===== src/rtl/mem_arbiter.sv =====
// mem_arbiter: two-port arbiter between the instruction cache and the data
// cache on one side and a single-ported main memory on the other.
//
// One 128-bit line request (read or write) is accepted at a time, forwarded to
// memory, and completed with a one-cycle done pulse to the requester that was
// served. The data cache wins by default; a starvation counter forces an
// icache grant once the data cache has won STARVE_LIMIT times in a row while
// the icache was waiting.
//
// Optional build macro: MEM_ARBITER_TIMEOUT_EN
//   Adds a WAIT-cycle watchdog and the timeout_err output. When it expires the
//   served port gets done with rdata forced to all ones.
//
// Ports:
//   clk, reset (async, active-low)
//   ic_req/ic_op/ic_addr/ic_wdata  -> icache request (op 1=read, 0=write)
//   ic_done/ic_rdata               <- icache completion pulse and read line
//   dc_*                           same for the data cache
//   mem_enable, mem_op_init, mem_op, mem_address, mem_data_in, mem_op_done
//                                  -> memory command side
//   mem_data_ready, mem_data_out   <- memory completion strobe and read line
//   memory_in_use                  high whenever the arbiter is not idle
//   grant_dc                       current or last owner is the data cache
//   timeout_err                    (macro only) pulses with a timed-out done
module mem_arbiter #(
  parameter int ADDR_WIDTH   = 12,
  parameter int LINE_WIDTH   = 128,
  parameter int STARVE_LIMIT = 4
) (
  input  logic                  clk,
  input  logic                  reset,
  input  logic                  ic_req,
  input  logic                  ic_op,
  input  logic [ADDR_WIDTH-1:0] ic_addr,
  input  logic [LINE_WIDTH-1:0] ic_wdata,
  output logic                  ic_done,
  output logic [LINE_WIDTH-1:0] ic_rdata,
  input  logic                  dc_req,
  input  logic                  dc_op,
  input  logic [ADDR_WIDTH-1:0] dc_addr,
  input  logic [LINE_WIDTH-1:0] dc_wdata,
  output logic                  dc_done,
  output logic [LINE_WIDTH-1:0] dc_rdata,
  output logic                  mem_enable,
  output logic                  mem_op_init,
  output logic                  mem_op,
  output logic [ADDR_WIDTH-1:0] mem_address,
  output logic [LINE_WIDTH-1:0] mem_data_in,
  input  logic                  mem_data_ready,
  input  logic [LINE_WIDTH-1:0] mem_data_out,
  output logic                  mem_op_done,
  output logic                  memory_in_use,
  output logic                  grant_dc
`ifdef MEM_ARBITER_TIMEOUT_EN
  ,
  output logic                  timeout_err
`endif
);

  typedef enum logic [1:0] {
    IDLE  = 2'd0,
    ISSUE = 2'd1,
    WAIT  = 2'd2,
    RESP  = 2'd3
  } state_t;

  localparam logic [3:0] STARVE_MAX = 4'(STARVE_LIMIT);

  state_t                state;
  state_t                state_nxt;
  logic [3:0]            starve_cnt;
  logic                  owner_dc;
  logic                  op_q;
  logic [ADDR_WIDTH-1:0] addr_q;
  logic [LINE_WIDTH-1:0] wdata_q;
  logic [LINE_WIDTH-1:0] ic_rdata_q;
  logic [LINE_WIDTH-1:0] dc_rdata_q;
  logic                  win_dc;
  logic                  grant_now;
  logic                  capture;

  // Saturating increment of the starvation counter.
  function automatic logic [3:0] starve_inc(input logic [3:0] cnt);
    return (cnt >= STARVE_MAX) ? STARVE_MAX : cnt + 4'd1;
  endfunction

  // Data cache wins unless the icache has already been passed over
  // STARVE_MAX times in a row; with only ic_req pending this is 0.
  assign win_dc    = dc_req & ~(ic_req & (starve_cnt == STARVE_MAX));
  assign grant_now = (state == IDLE) & (ic_req | dc_req);
  // Writes never touch the read-data registers.
  assign capture   = (state == WAIT) & mem_data_ready & op_q;

`ifdef MEM_ARBITER_TIMEOUT_EN
  logic [9:0] wait_cnt;
  logic       expired;
  logic       timed_out;

  // The 1023rd WAIT cycle without a response ends the wait.
  assign expired     = (state == WAIT) & ~mem_data_ready & (wait_cnt == 10'd1022);
  assign timeout_err = (state == RESP) & timed_out;

  always_ff @(posedge clk or negedge reset) begin
    if (!reset) begin
      wait_cnt  <= '0;
      timed_out <= 1'b0;
    end else begin
      if (state == ISSUE) begin
        wait_cnt <= '0;
      end else if (state == WAIT) begin
        wait_cnt <= wait_cnt + 10'd1;
      end
      if (grant_now) begin
        timed_out <= 1'b0;
      end else if (expired) begin
        timed_out <= 1'b1;
      end
    end
  end
`endif

  // State register and control state.
  always_ff @(posedge clk or negedge reset) begin
    if (!reset) begin
      state      <= IDLE;
      starve_cnt <= '0;
      owner_dc   <= 1'b0;
      ic_rdata_q <= '0;
      dc_rdata_q <= '0;
    end else begin
      state <= state_nxt;
      if (grant_now) begin
        owner_dc <= win_dc;
        // Only a dcache win over a waiting icache counts towards starvation.
        if (win_dc && ic_req) begin
          starve_cnt <= starve_inc(starve_cnt);
        end else begin
          starve_cnt <= '0;
        end
      end
      if (capture) begin
        if (owner_dc) begin
          dc_rdata_q <= mem_data_out;
        end else begin
          ic_rdata_q <= mem_data_out;
        end
      end
`ifdef MEM_ARBITER_TIMEOUT_EN
      if (expired) begin
        if (owner_dc) begin
          dc_rdata_q <= '1;
        end else begin
          ic_rdata_q <= '1;
        end
      end
`endif
    end
  end

  // Request latch: inputs are sampled only on the grant, so later changes on
  // the cache side cannot disturb the transaction in flight.
  always_ff @(posedge clk) begin
    if (grant_now) begin
      op_q    <= win_dc ? dc_op    : ic_op;
      addr_q  <= win_dc ? dc_addr  : ic_addr;
      wdata_q <= win_dc ? dc_wdata : ic_wdata;
    end
  end

  // Next state and outputs.
  always_comb begin
    state_nxt     = state;
    mem_enable    = 1'b0;
    mem_op_init   = 1'b0;
    mem_op        = 1'b0;
    mem_address   = '0;
    mem_data_in   = '0;
    mem_op_done   = 1'b0;
    ic_done       = 1'b0;
    dc_done       = 1'b0;
    memory_in_use = (state != IDLE);
    case (state)
      IDLE: begin
        if (ic_req || dc_req) begin
          state_nxt = ISSUE;
        end
      end
      ISSUE: begin
        mem_enable  = 1'b1;
        mem_op_init = 1'b1;
        mem_op      = op_q;
        mem_address = addr_q;
        mem_data_in = wdata_q;
        state_nxt   = WAIT;
      end
      WAIT: begin
        mem_enable  = 1'b1;
        mem_op      = op_q;
        mem_address = addr_q;
        mem_data_in = wdata_q;
        if (mem_data_ready) begin
          state_nxt = RESP;
        end
`ifdef MEM_ARBITER_TIMEOUT_EN
        else if (expired) begin
          state_nxt = RESP;
        end
`endif
      end
      RESP: begin
        mem_op_done = 1'b1;
        ic_done     = ~owner_dc;
        dc_done     = owner_dc;
        state_nxt   = IDLE;
      end
      default: begin
        state_nxt = IDLE;
      end
    endcase
  end

  assign ic_rdata = ic_rdata_q;
  assign dc_rdata = dc_rdata_q;
  assign grant_dc = owner_dc;

endmodule


===== config.mk =====
export PLATFORM = ihp-sg13g2
export DESIGN_NAME = mem_arbiter
export DESIGN_NICKNAME = d
export VERILOG_FILES = /design/src/rtl/mem_arbiter.sv
export SDC_FILE = /design/constraint.sdc
export NUM_CORES = 1
export LEC_CHECK = 0
export ABC_AREA = 0
export BUFFER_PORTS_ARGS = -buffer_cell sg13g2_buf_2
export CORE_MARGIN = 18
export CORE_UTILIZATION = 50
export CTS_BUF_LIST = sg13g2_buf_4 sg13g2_buf_8
export CTS_CLUSTER_DIAMETER = 150
export DETAILED_ROUTE_END_ITERATION = 7
export PLACE_DENSITY_LB_ADDON = 0.3
export SYNTH_ARGS = -nofsm -noshare
export SYNTH_HDL_FRONTEND = slang
export SYNTH_SLANG_ARGS = --single-unit

===== constraint.sdc =====
create_clock -name clk -period 1.45 [get_ports clk]
set_input_delay 0 -clock clk [delete_from_list [all_inputs] [get_ports clk]]
set_output_delay 0 -clock clk [all_outputs]
set_load 0.01 [all_outputs]

### Word-level counts from Yosys, hierarchy flattened

Cells that the tools add are included.

* register bits after elaboration: 404
* bits of input ports: 415
* output and inout bits: 404
* word-level logic and storage cells: 48

* add/sub/neg operators: 1
* $lt $le $gt $ge: 1
* equality and inequality tests: 6
* mux-type cells: 16
* bitwise logic cells: 8
* reductions and logical operators: 8

Operator list (number)
* 128-bit two-way mux: 2
* 12-bit two-way mux: 2
* 4-bit two-way mux: 2
* 2-bit one-hot mux with 4 select lines: 1
* 1-bit two-way mux: 7
* 2-bit AND reduction: 3
* 1-bit bitwise AND: 5
* 4-bit by 1-bit adder with 4-bit output, second input constant: 1
* 2-bit equality test, second input constant: 2
* 4-bit by 3-bit equality test with 1-bit output, second input constant: 1
* 4-bit by 3-bit >= comparator with 1-bit output, second input constant: 1
* 2-bit two-way mux: 2
* 2-bit by 1-bit equality test with 1-bit output, second input constant: 1
* 2-bit logical NOT: 1
* 2-bit by 1-bit inequality test with 1-bit output, second input constant: 1
* 2-bit inequality test, second input constant: 1
* 1-bit inverter: 2
* 2-bit nonzero test: 1
* 2-bit OR reduction: 1
* 1-bit logical AND: 1
* 1-bit logical OR: 1
* 1-bit OR: 1

### Logic depth before layout (Yosys ltp)

Gate-level depths: netlist of run 1.

* word-level depth: 6
* depth in mapped cells: 8

### Least setup slack after synthesis of run 1

No wires, ideal clock.

* path type: reg-to-reg
* from: reg state[0]
* to: reg dc_rdata_q[100], in the netlist dc_rdata[100]
* library setup time: 0.122 ns
* arrival: 0.948 ns
* slack: 0.380 ns
* cell stages (with the launch flop): 8
* clock period less this slack: 1.070 ns
* path through: dfrbpq_1 -> buf_8 -> inv_4 -> nand4_1 -> nor2_2 -> buf_8 -> buf_16 -> mux2_1

* cells in the longest elaborated chain, start to end: 4

RTL lines
* start: declaration: line 69 `state_t state;`
* start signal: assignment: line 131 `state <= state_nxt;`
* 2-bit equality test: line 92 `assign capture = (state == WAIT) & mem_data_ready & op_q;`
* 1-bit bitwise AND (2 in a row): line 92
* 2-bit AND reduction (no source line)
* end signal: assignment: line 143 `dc_rdata_q <= mem_data_out;`
* end: declaration: line 77 `logic [LINE_WIDTH-1:0] dc_rdata_q;`

No other way between the ends.
A chain may end at the register's enable or synchronous reset.

### Worst setup path in the final report of run 1

* from: reg starve_cnt[0]
* to: reg wdata_q[100]

* cells in the longest elaborated chain, start to end: 5

RTL lines
* start: declaration: line 71 `logic [3:0] starve_cnt;`
* start signal: assignment: line 136 `starve_cnt <= starve_inc(starve_cnt);`
* 4-bit by 3-bit equality test with 1-bit output: line 89 `assign win_dc = dc_req & ~(ic_req & (starve_cnt == STARVE_MAX));`
* 1-bit bitwise AND: line 89
* 1-bit inverter: line 89
* 1-bit bitwise AND: line 89
* 128-bit two-way mux: line 166 `wdata_q <= win_dc ? dc_wdata : ic_wdata;`
* end signal: assignment: line 166
* end: declaration: line 75 `logic [LINE_WIDTH-1:0] wdata_q;`

No other way between the ends.

==> reports/summary.txt, run 1 <==
Outcome: complete, no violations
Startpoint Class: flip-flop
Number of max-cap violations: 0
Proportion of layout cells with a drive suffix above 1: 0.361
Clock root buffer master: buf_8
Initial DRC count: 1562
LEAKAGE: 1530 nW
Mapped cell area: 0.0329 mm²
Synth cell count leaders: 538 x mux2_1, 403 x dfrbpq_1, 144 x and2_1
Final Hold Viols: 0
Final min period: 1.45 ns
Setup Skew: 0.0236 ns
Area share of the largest cell type after synthesis: 0.600
Metal2 wire length: 55100 µm
Slew at the pin closest to its max-slew limit: 0.274 ns
Max Root-Sink Buffers: 3
Final setup fails: 0
Die height: 292 µm
Post-synth top area cell: dfrbpq_1
Initial antenna violation count: 0
Worst-Skew Late Latency: 0.32 ns
Routed Metal4 length: 7270 µm
IR drop worst, VDD: 10.3 mV
GR Overflow Total: 0
Synth area leaders: dfrbpq_1 60%, mux2_1 30%, and2_1 4.0%
Period utilization: 0.997
CTS buffer count: 60
Routed Metal3 length: 50600 µm
Synth warnings: 1
CTS tree: done
Cells after synthesis: 1196
Crit path kind: reg2reg
Syn-to-layout area delta: 50.3%
# Taps: 0
Vias in the first global route: 16900
DRT Wirelength: 113000 µm
Routed wire length per instance: 41.6 µm
Crit Path Max Fanout: 8
Worst path required time: 1.64 ns
H-tree depth: 3
PortBufs: 818
Min Hold Slack: 0.0158 ns
Overall power: 49.1 mW
Starting Density: 0.508
Drt via density: 6.10
Seq/Total Area, Yosys: 0.600
Detailed-route DRC error count: 0
Slew margin rel.: 0.891
Site row count: 67
First-pass GRT wire length: 153000 µm
Vias: 16600
Synth unique cells: 22
Avg Cell Area, Syn: 27.5 µm²
CP endpoint kind: flip-flop
Count of pins over their slew limit: 0
Power per Cell Area: 993 mW/mm²
Ys flop type: dfrbpq_1
Most numerous cell in the Yosys netlist: mux2_1
CP arrival: 1.63 ns
Die width: 292 µm
Antenna Nets Post-Route: 0
Finished Core Util: 0.763
Final #Nets: 3135
Core area: 0.0648 mm²
I/O Pins: 819
Non-filler cells, final: 2724
Antenna Cells: 0
Inst Count DP: 2263
Detailed-placement wirelength estimate: 74600 µm
Die area: 0.0855 mm²
GRT Util Overall: 0.161
FF+latch count, synth: 403
GPL Wtd Cong: 0.676
CTS Sinks: 403
First drt pass iteration count: 5
Number of max-fanout violations in the final report: 0
Worst-path clk slew: 0.03 ns
Largest net degree at the start of global routing: 9
Fmax: 0.692 GHz
Hold Crit Class: in2reg
-- repair_timing --
action                                  in CTS  in global routing
endpoints found under the hold margin      389                  2
setup buffers                                0                  3
pin swaps                                    1                  2
endpoints found under the setup margin      66                117
gates resized for setup                      8                 28
hold buffers                               389                  3
-- path summary, 6_finish.rpt --
path,startpoint,endpoint,slack (ns),cells past startpoint
min reg2reg,state[1],state[1],0.30,1
max in group asynchronous,reset,starve_cnt[0],0.87,4
min in group asynchronous,reset,ic_rdata[122],0.05,2
max,starve_cnt[0],wdata_q[100],0.005,7
max reg2reg,starve_cnt[0],wdata_q[100],0.005,7
min,dc_wdata[109],wdata_q[109],0.02,3
-- state kept, by name (all words and copies together) (netlist names) --
signal      count
dc_rdata      128
wdata_q       128
grant_dc        1
addr_q         12
state           2
ic_rdata      128
op_q            1
starve_cnt      3
-- through the flow --
step	instance area [µm²]	setup TNS (ns)	setup slack, ns
after floorplan	33900	0	0.380
after global placement	41300	0	0.122
after detailed placement	41300	-0.294	-0.0315
after CTS	49300	0	0.00339
after global routing	49400	-0.269	-0.0576
final	49400	0	0.00452
-- cell usage in the layout, fill, tap and decap left out, types with 2 or more instances in the layout --
cell type	netlist	final
and2_1	144	144
o21ai_1	6	6
nor2_1	2	2
buf_1	8	98
xor2_1	2	2
tiehi	1	141
or2_1	2	2
nor2_2	2	2
nand2_1	6	6
inv_4	1	2
inv_1	3	3
dfrbpq_1	403	399
dlygate4sd3_1	0	392
buf_2	16	877
nor3_1	2	2
mux2_1	538	538
buf_8	19	88
buf_4	16	11
dfrbpq_2	0	4
a21o_1	2	2
-- metal layers --
metal / vias to the layer above / share of wire / track usage
Metal1: 7445 / - / -
Metal2: 8202 / 0.49 / 0.386
Metal3: 955 / 0.45 / 0.260
Metal4: 20 / 0.064 / 0.0117
Metal5: - / 0.0025 / 0.000845
-- kinds of logic (layout without fill, tap and decap cells) --
group                     Yosys count  after routing  synth area share
AOI/OAI and AO/OA                  10             10           0.00303
xor gates and xnor gates            2              2          0.000883
DFF                               403            403             0.600
and+or+nand+nor                   159            159            0.0436
buffers and inverters              83           1471            0.0553
muxes                             538            538             0.297
other                               1            141          0.000221
-- cell type report --
type                    count  area (µm²)
multi-input cells         709       11300
clock buffers              65        1530
fillers                  2154       15400
flip-flops and latches    403       19700
clock inverters             1        10.9
tie cells                 141        1020
repair buffers           1401       15800
inverters                   4        27.2
-- worst max-delay path, cell delays in order (launching register included) --
cell and delay, ns:
dfrbpq_2 0.21, or2_1 0.12, o21ai_1 0.15, buf_8 0.14
buf_2 0.16, buf_1 0.20, mux2_1 0.22, mux2_1 0.12
-- power by group --
part           switching, mW  internal (mW)
Sequential              2.44           22.6
Combinational           8.36           9.54
Clock                   2.88           3.31
Total                   13.7           35.4
Power figures use the tool's default switching activity.
==> run 2, diff against run 1 <==
Settings changed: CORE_MARGIN 18 to 35, PLACE_DENSITY_LB_ADDON 0.3 to 0.2.
==> reports/summary.txt, run 2 (synthesis results as in run 1) <==
Crit path kind: reg2reg
Reg2reg end: wdata_q[14]
Drt via density: 5.93
Max Root-Sink Buffers: 3
Slew at the pin closest to its max-slew limit: 0.256 ns
Syn-to-layout area delta: 50.8%
# Taps: 0
Power per Cell Area: 996 mW/mm²
IR drop worst, VDD: 18.8 mV
Count of pins over their slew limit: 0
Routed wire length per instance: 45.0 µm
Hold Crit Class: in2reg
Number of max-fanout violations in the final report: 0
CP endpoint kind: flip-flop
Vias: 16300
Logic pwr share: 0.376
Worst-Skew Late Latency: 0.32 ns
Starting Density: 0.507
Crit path launch: starve_cnt[1]
Worst path required time: 1.64 ns
Min-delay src: dc_wdata[33]
CP endpoint: wdata_q[14]
Overall power: 49.4 mW
Post-Place Worst Slack: 0.0458 ns
Number of max-cap violations: 0
Crit Path Max Fanout: 8
Sw frac: 0.283
Initial antenna violation count: 0
Detailed-placement wirelength estimate: 88900 µm
Most frequent cells in the layout: 871 x buf_2, 538 x mux2_1, 399 x dfrbpq_1, 394 x dlygate4sd3_1, 144 x and2_1
CTS Sinks: 403
TNS Setup: 0 ns
Antenna Cells: 0
CP arrival: 1.57 ns
Detailed-route DRC error count: 0
Reg-to-reg slack, setup: 0.07 ns
Die area: 0.107 mm²
PortBufs: 818
Slew margin rel.: 0.898
Largest net degree at the start of global routing: 9
I/O Pins: 819
Setup slack after layout: 0.0728 ns
Site row count: 67
FF-to-FF path depth: 8
Proportion of layout cells with a drive suffix above 1: 0.358
Sw power: 14.0 mW
Finished Core Util: 0.764
Worst-path clk slew: 0.03 ns
Setup Skew: 0.0126 ns
GPL Wtd Cong: 0.675
DRT Wirelength: 123000 µm
Commonest non-fill, non-tap cell in the layout: buf_2
Final setup fails: 0
GRT Util Overall: 0.141
Fmax: 0.726 GHz
Clock power share: 0.124
First drt pass iteration count: 5
Seq pwr share: 0.500
First-pass GRT wire length: 163000 µm
Fill cells: 2230
Antenna Nets Post-Route: 0
Final #Nets: 3152
Final Hold Viols: 0
LEAKAGE: 1510 nW
Period utilization: 0.950
Min Hold Slack: 0.0195 ns
Clock root buffer master: buf_8
CTS buffer count: 60
GR Overflow Total: 0
Power Internal: 35.4 mW
Final min period: 1.38 ns
H-tree depth: 3
Die height: 326 µm
Outcome: complete, no violations
Core area: 0.0649 mm²
Reg2Reg Launch Point: starve_cnt[1]
Initial DRC count: 1165
Die width: 326 µm
Vias in the first global route: 17000
Startpoint Class: flip-flop
CTS tree: done
## run 2: cell types whose count changed in the layout (fill, tap and decap cells not counted), sizes merged
| cell | delta |
|---|---|
| buf | +15 |
| dlygate4sd3 | +2 |
## run 2: layer usage
layer / global-route usage / routed length (µm) / up-vias
Metal1: - / - / 7468
Metal5: 0.000923 / 173 / -
Metal3: 0.234 / 56700 / 658
Metal4: 0.0107 / 5890 / 15
Metal2: 0.327 / 60500 / 8113
## run 2: metrics by stage
stage	instances	instance area, µm²
floorplan	1336	33900
global placement	2267	41400
detailed placement	2269	41400
CTS	2726	49300
global route	2741	49600
finish	2741	49600
## run 2: critical path: stages, from the launching register on
cell and delay [ns]:
dfrbpq_2 0.20, or2_1 0.11, o21ai_1 0.16, buf_1 0.11
buf_1 0.07, buf_4 0.13, buf_2 0.15, mux2_1 0.22
mux2_1 0.12
## run 2: cell type report
cell class	count	area [µm²]	share of cell area
Sequential cell	403	19700	0.398
Multi-Input combinational cell	709	11300	0.228
Tie cell	141	1020	0.0206
Clock inverter	1	10.9	0.000220
Clock buffer	65	1530	0.0309
Inverter	4	27.2	0.000549
Timing Repair Buffer	1418	15900	0.321
## run 2: power groups by stage
stage / logic (mW) / registers [mW] / clock network (mW)
2_1_floorplan: 8.06 / 24.7 / 0
3_3_place_gp: 16.7 / 24.4 / 0
3_5_place_dp: 16.9 / 24.6 / 0
4_1_cts: 17.7 / 24.5 / 6.07
5_1_grt: 19.5 / 25.0 / 6.47
6_report: 18.6 / 24.7 / 6.14
## run 2: worst min-delay path by stage
stage / depth (start not counted) / slack (ns) / to
floorplan: 0 / 0.1 / dc_rdata[0]
global placement: 3 / 0.19 / state[0]
detailed placement: 3 / 0.20 / state[0]
CTS: 3 / 0.001 / wdata_q[10]
global route: 3 / 0.002 / wdata_q[65]
finish: 3 / 0.02 / wdata_q[33]
## run 2: repair_timing
item | in CTS | in global routing
hold buffers | 391 | 4
hold endpoints to repair | 390 | 3
setup buffers | 0 | 12
resized for setup | 6 | 30
pin swaps | 1 | 2
cloned | 0 | 0
setup endpoints to repair | 65 | 104
==> run 3, diff against run 2 <==
Settings changed: BUFFER_PORTS_ARGS -buffer_cell sg13g2_buf_2 to -buffer_cell sg13g2_buf_4, CORE_MARGIN 35 to 25.
==> reports/summary.txt, run 3 (synthesis results as in run 1) <==
Outcome: complete, no violations
Hold Crit Class: in2reg
Min-delay src: dc_addr[7]
RSZ-0062 raised after global routing: true
Antenna Nets Post-Route: 0
FF-to-FF path depth: 7
GPL Wtd Cong: 0.685
Site row count: 67
Vias: 16800
Overall power: 53.1 mW
Number of max-cap violations: 0
PortBufs: 818
I/O Pins: 819
Crit path launch: starve_cnt[1]
Area after DPL: 0.0459 mm²
CP endpoint: wdata_q[93]
Min Hold Slack: 0.0378 ns
LEAKAGE: 1400 nW
Power per Cell Area: 982 mW/mm²
Inst Count DP: 2264
Reg2Reg Launch Point: starve_cnt[1]
Detailed-route DRC error count: 0
Fmax: 0.700 GHz
# Taps: 0
First drt pass iteration count: 4
CTS tree: done
Commonest non-fill, non-tap cell in the layout: buf_4
Crit Path Max Fanout: 8
Core area: 0.0648 mm²
Initial DRC count: 1467
CTS Sinks: 403
Final #Nets: 3135
Syn-to-layout area delta: 64.2%
Largest net degree at the start of global routing: 9
Starting Density: 0.508
IR drop worst, VDD: 16.1 mV
Max Root-Sink Buffers: 3
Crit path kind: reg2reg
GR Overflow Total: 0
Finished layout cell area: 0.0540 mm²
Die width: 306 µm
Post-Place Worst Slack: -0.0342 ns
Finished Core Util: 0.834
Period utilization: 0.986
GRT Metal3 Usage: 0.262
DRT Wirelength: 127000 µm
Final setup fails: 0
CTS buffer count: 60
Die height: 306 µm
Worst-Skew Late Latency: 0.32 ns
Count of pins over their slew limit: 0
Final min period: 1.43 ns
TNS Setup: 0 ns
Slew margin rel.: 0.877
Final Hold Viols: 0
Die area: 0.0939 mm²
Setup Skew: 0.0178 ns
Reg2reg end: wdata_q[93]
First-pass GRT wire length: 168000 µm
Slew at the pin closest to its max-slew limit: 0.308 ns
Initial antenna violation count: 0
Routed wire length per instance: 46.5 µm
GR Layer Usage Metal4: 0.0131
Antenna Cells: 0
Non-filler cells, final: 2724
Most frequent cells in the layout: 846 x buf_4, 538 x mux2_1, 401 x dfrbpq_1, 394 x dlygate4sd3_1, 144 x and2_1
CP endpoint kind: flip-flop
Metal2 global-route usage: 0.397
Number of max-fanout violations in the final report: 0
Proportion of layout cells with a drive suffix above 1: 0.362
CP arrival: 1.63 ns
Layer with the highest usage: Metal2
H-tree depth: 3
Vias in the first global route: 17400
Clock root buffer master: buf_8
GRT Util Overall: 0.165
Worst path required time: 1.65 ns
Drt via density: 6.15
Startpoint Class: flip-flop
Worst-path clk slew: 0.04 ns
Detailed-placement wirelength estimate: 83300 µm
Setup slack after layout: 0.0210 ns
Reg-to-reg slack, setup: 0.02 ns
run 3: cell count changes in the layout (fill, tap and decap cells not counted):
cell | previous run | this run
buf_4 | 13 | 846
buf_2 | 871 | 44
buf_1 | 117 | 93
dfrbpq_1 | 399 | 401
dfrbpq_2 | 4 | 2
buf_8 | 88 | 89
run 3: routing by layer:
metal	routed length [µm]	vias to the layer above
Metal1	-	7433
Metal2	63400	8563
Metal3	56300	748
Metal4	6870	17
Metal5	161	-
run 3: repair_timing:
action                                  in CTS  in global routing
hold buffers                               394                  0
gates resized for setup                     16                 16
endpoints found under the setup margin      96                127
pin swaps                                    0                  1
setup buffers                                0                  1
endpoints found under the hold margin      391                  0
run 3: worst min path at each step:
| stage | to | slack, ns | cells after the start |
|---|---|---|---|
| global placement | state[0] | 0.19 | 3 |
| finish | addr_q[7] | 0.04 | 3 |
| CTS | wdata_q[55] | 0.0008 | 3 |
| floorplan | dc_rdata[0] | 0.1 | 0 |
| global route | addr_q[7] | 0.0002 | 3 |
| detailed placement | state[0] | 0.19 | 3 |
run 3: report_power, final:
group	total, mW	switching (mW)	internal (mW)
clock network	6.26	2.95	3.31
logic	21.7	9.27	12.4
registers	25.1	2.53	22.6
run 3: final cells by class:
type	count	area [µm²]
clock buffer	65	1530
clock inverter	1	10.9
fill	1697	10800
inverter	4	27.2
multi-input combinational	709	11300
sequential	403	19700
tie	141	1020
timing repair buffer	1401	20400
run 3: critical path, stage by stage, from the launching register on:
cell      delay (ns)
dfrbpq_1        0.20
or2_1           0.13
o21ai_1         0.18
buf_8           0.15
buf_8           0.10
buf_1           0.18
mux2_1          0.23
mux2_1          0.14
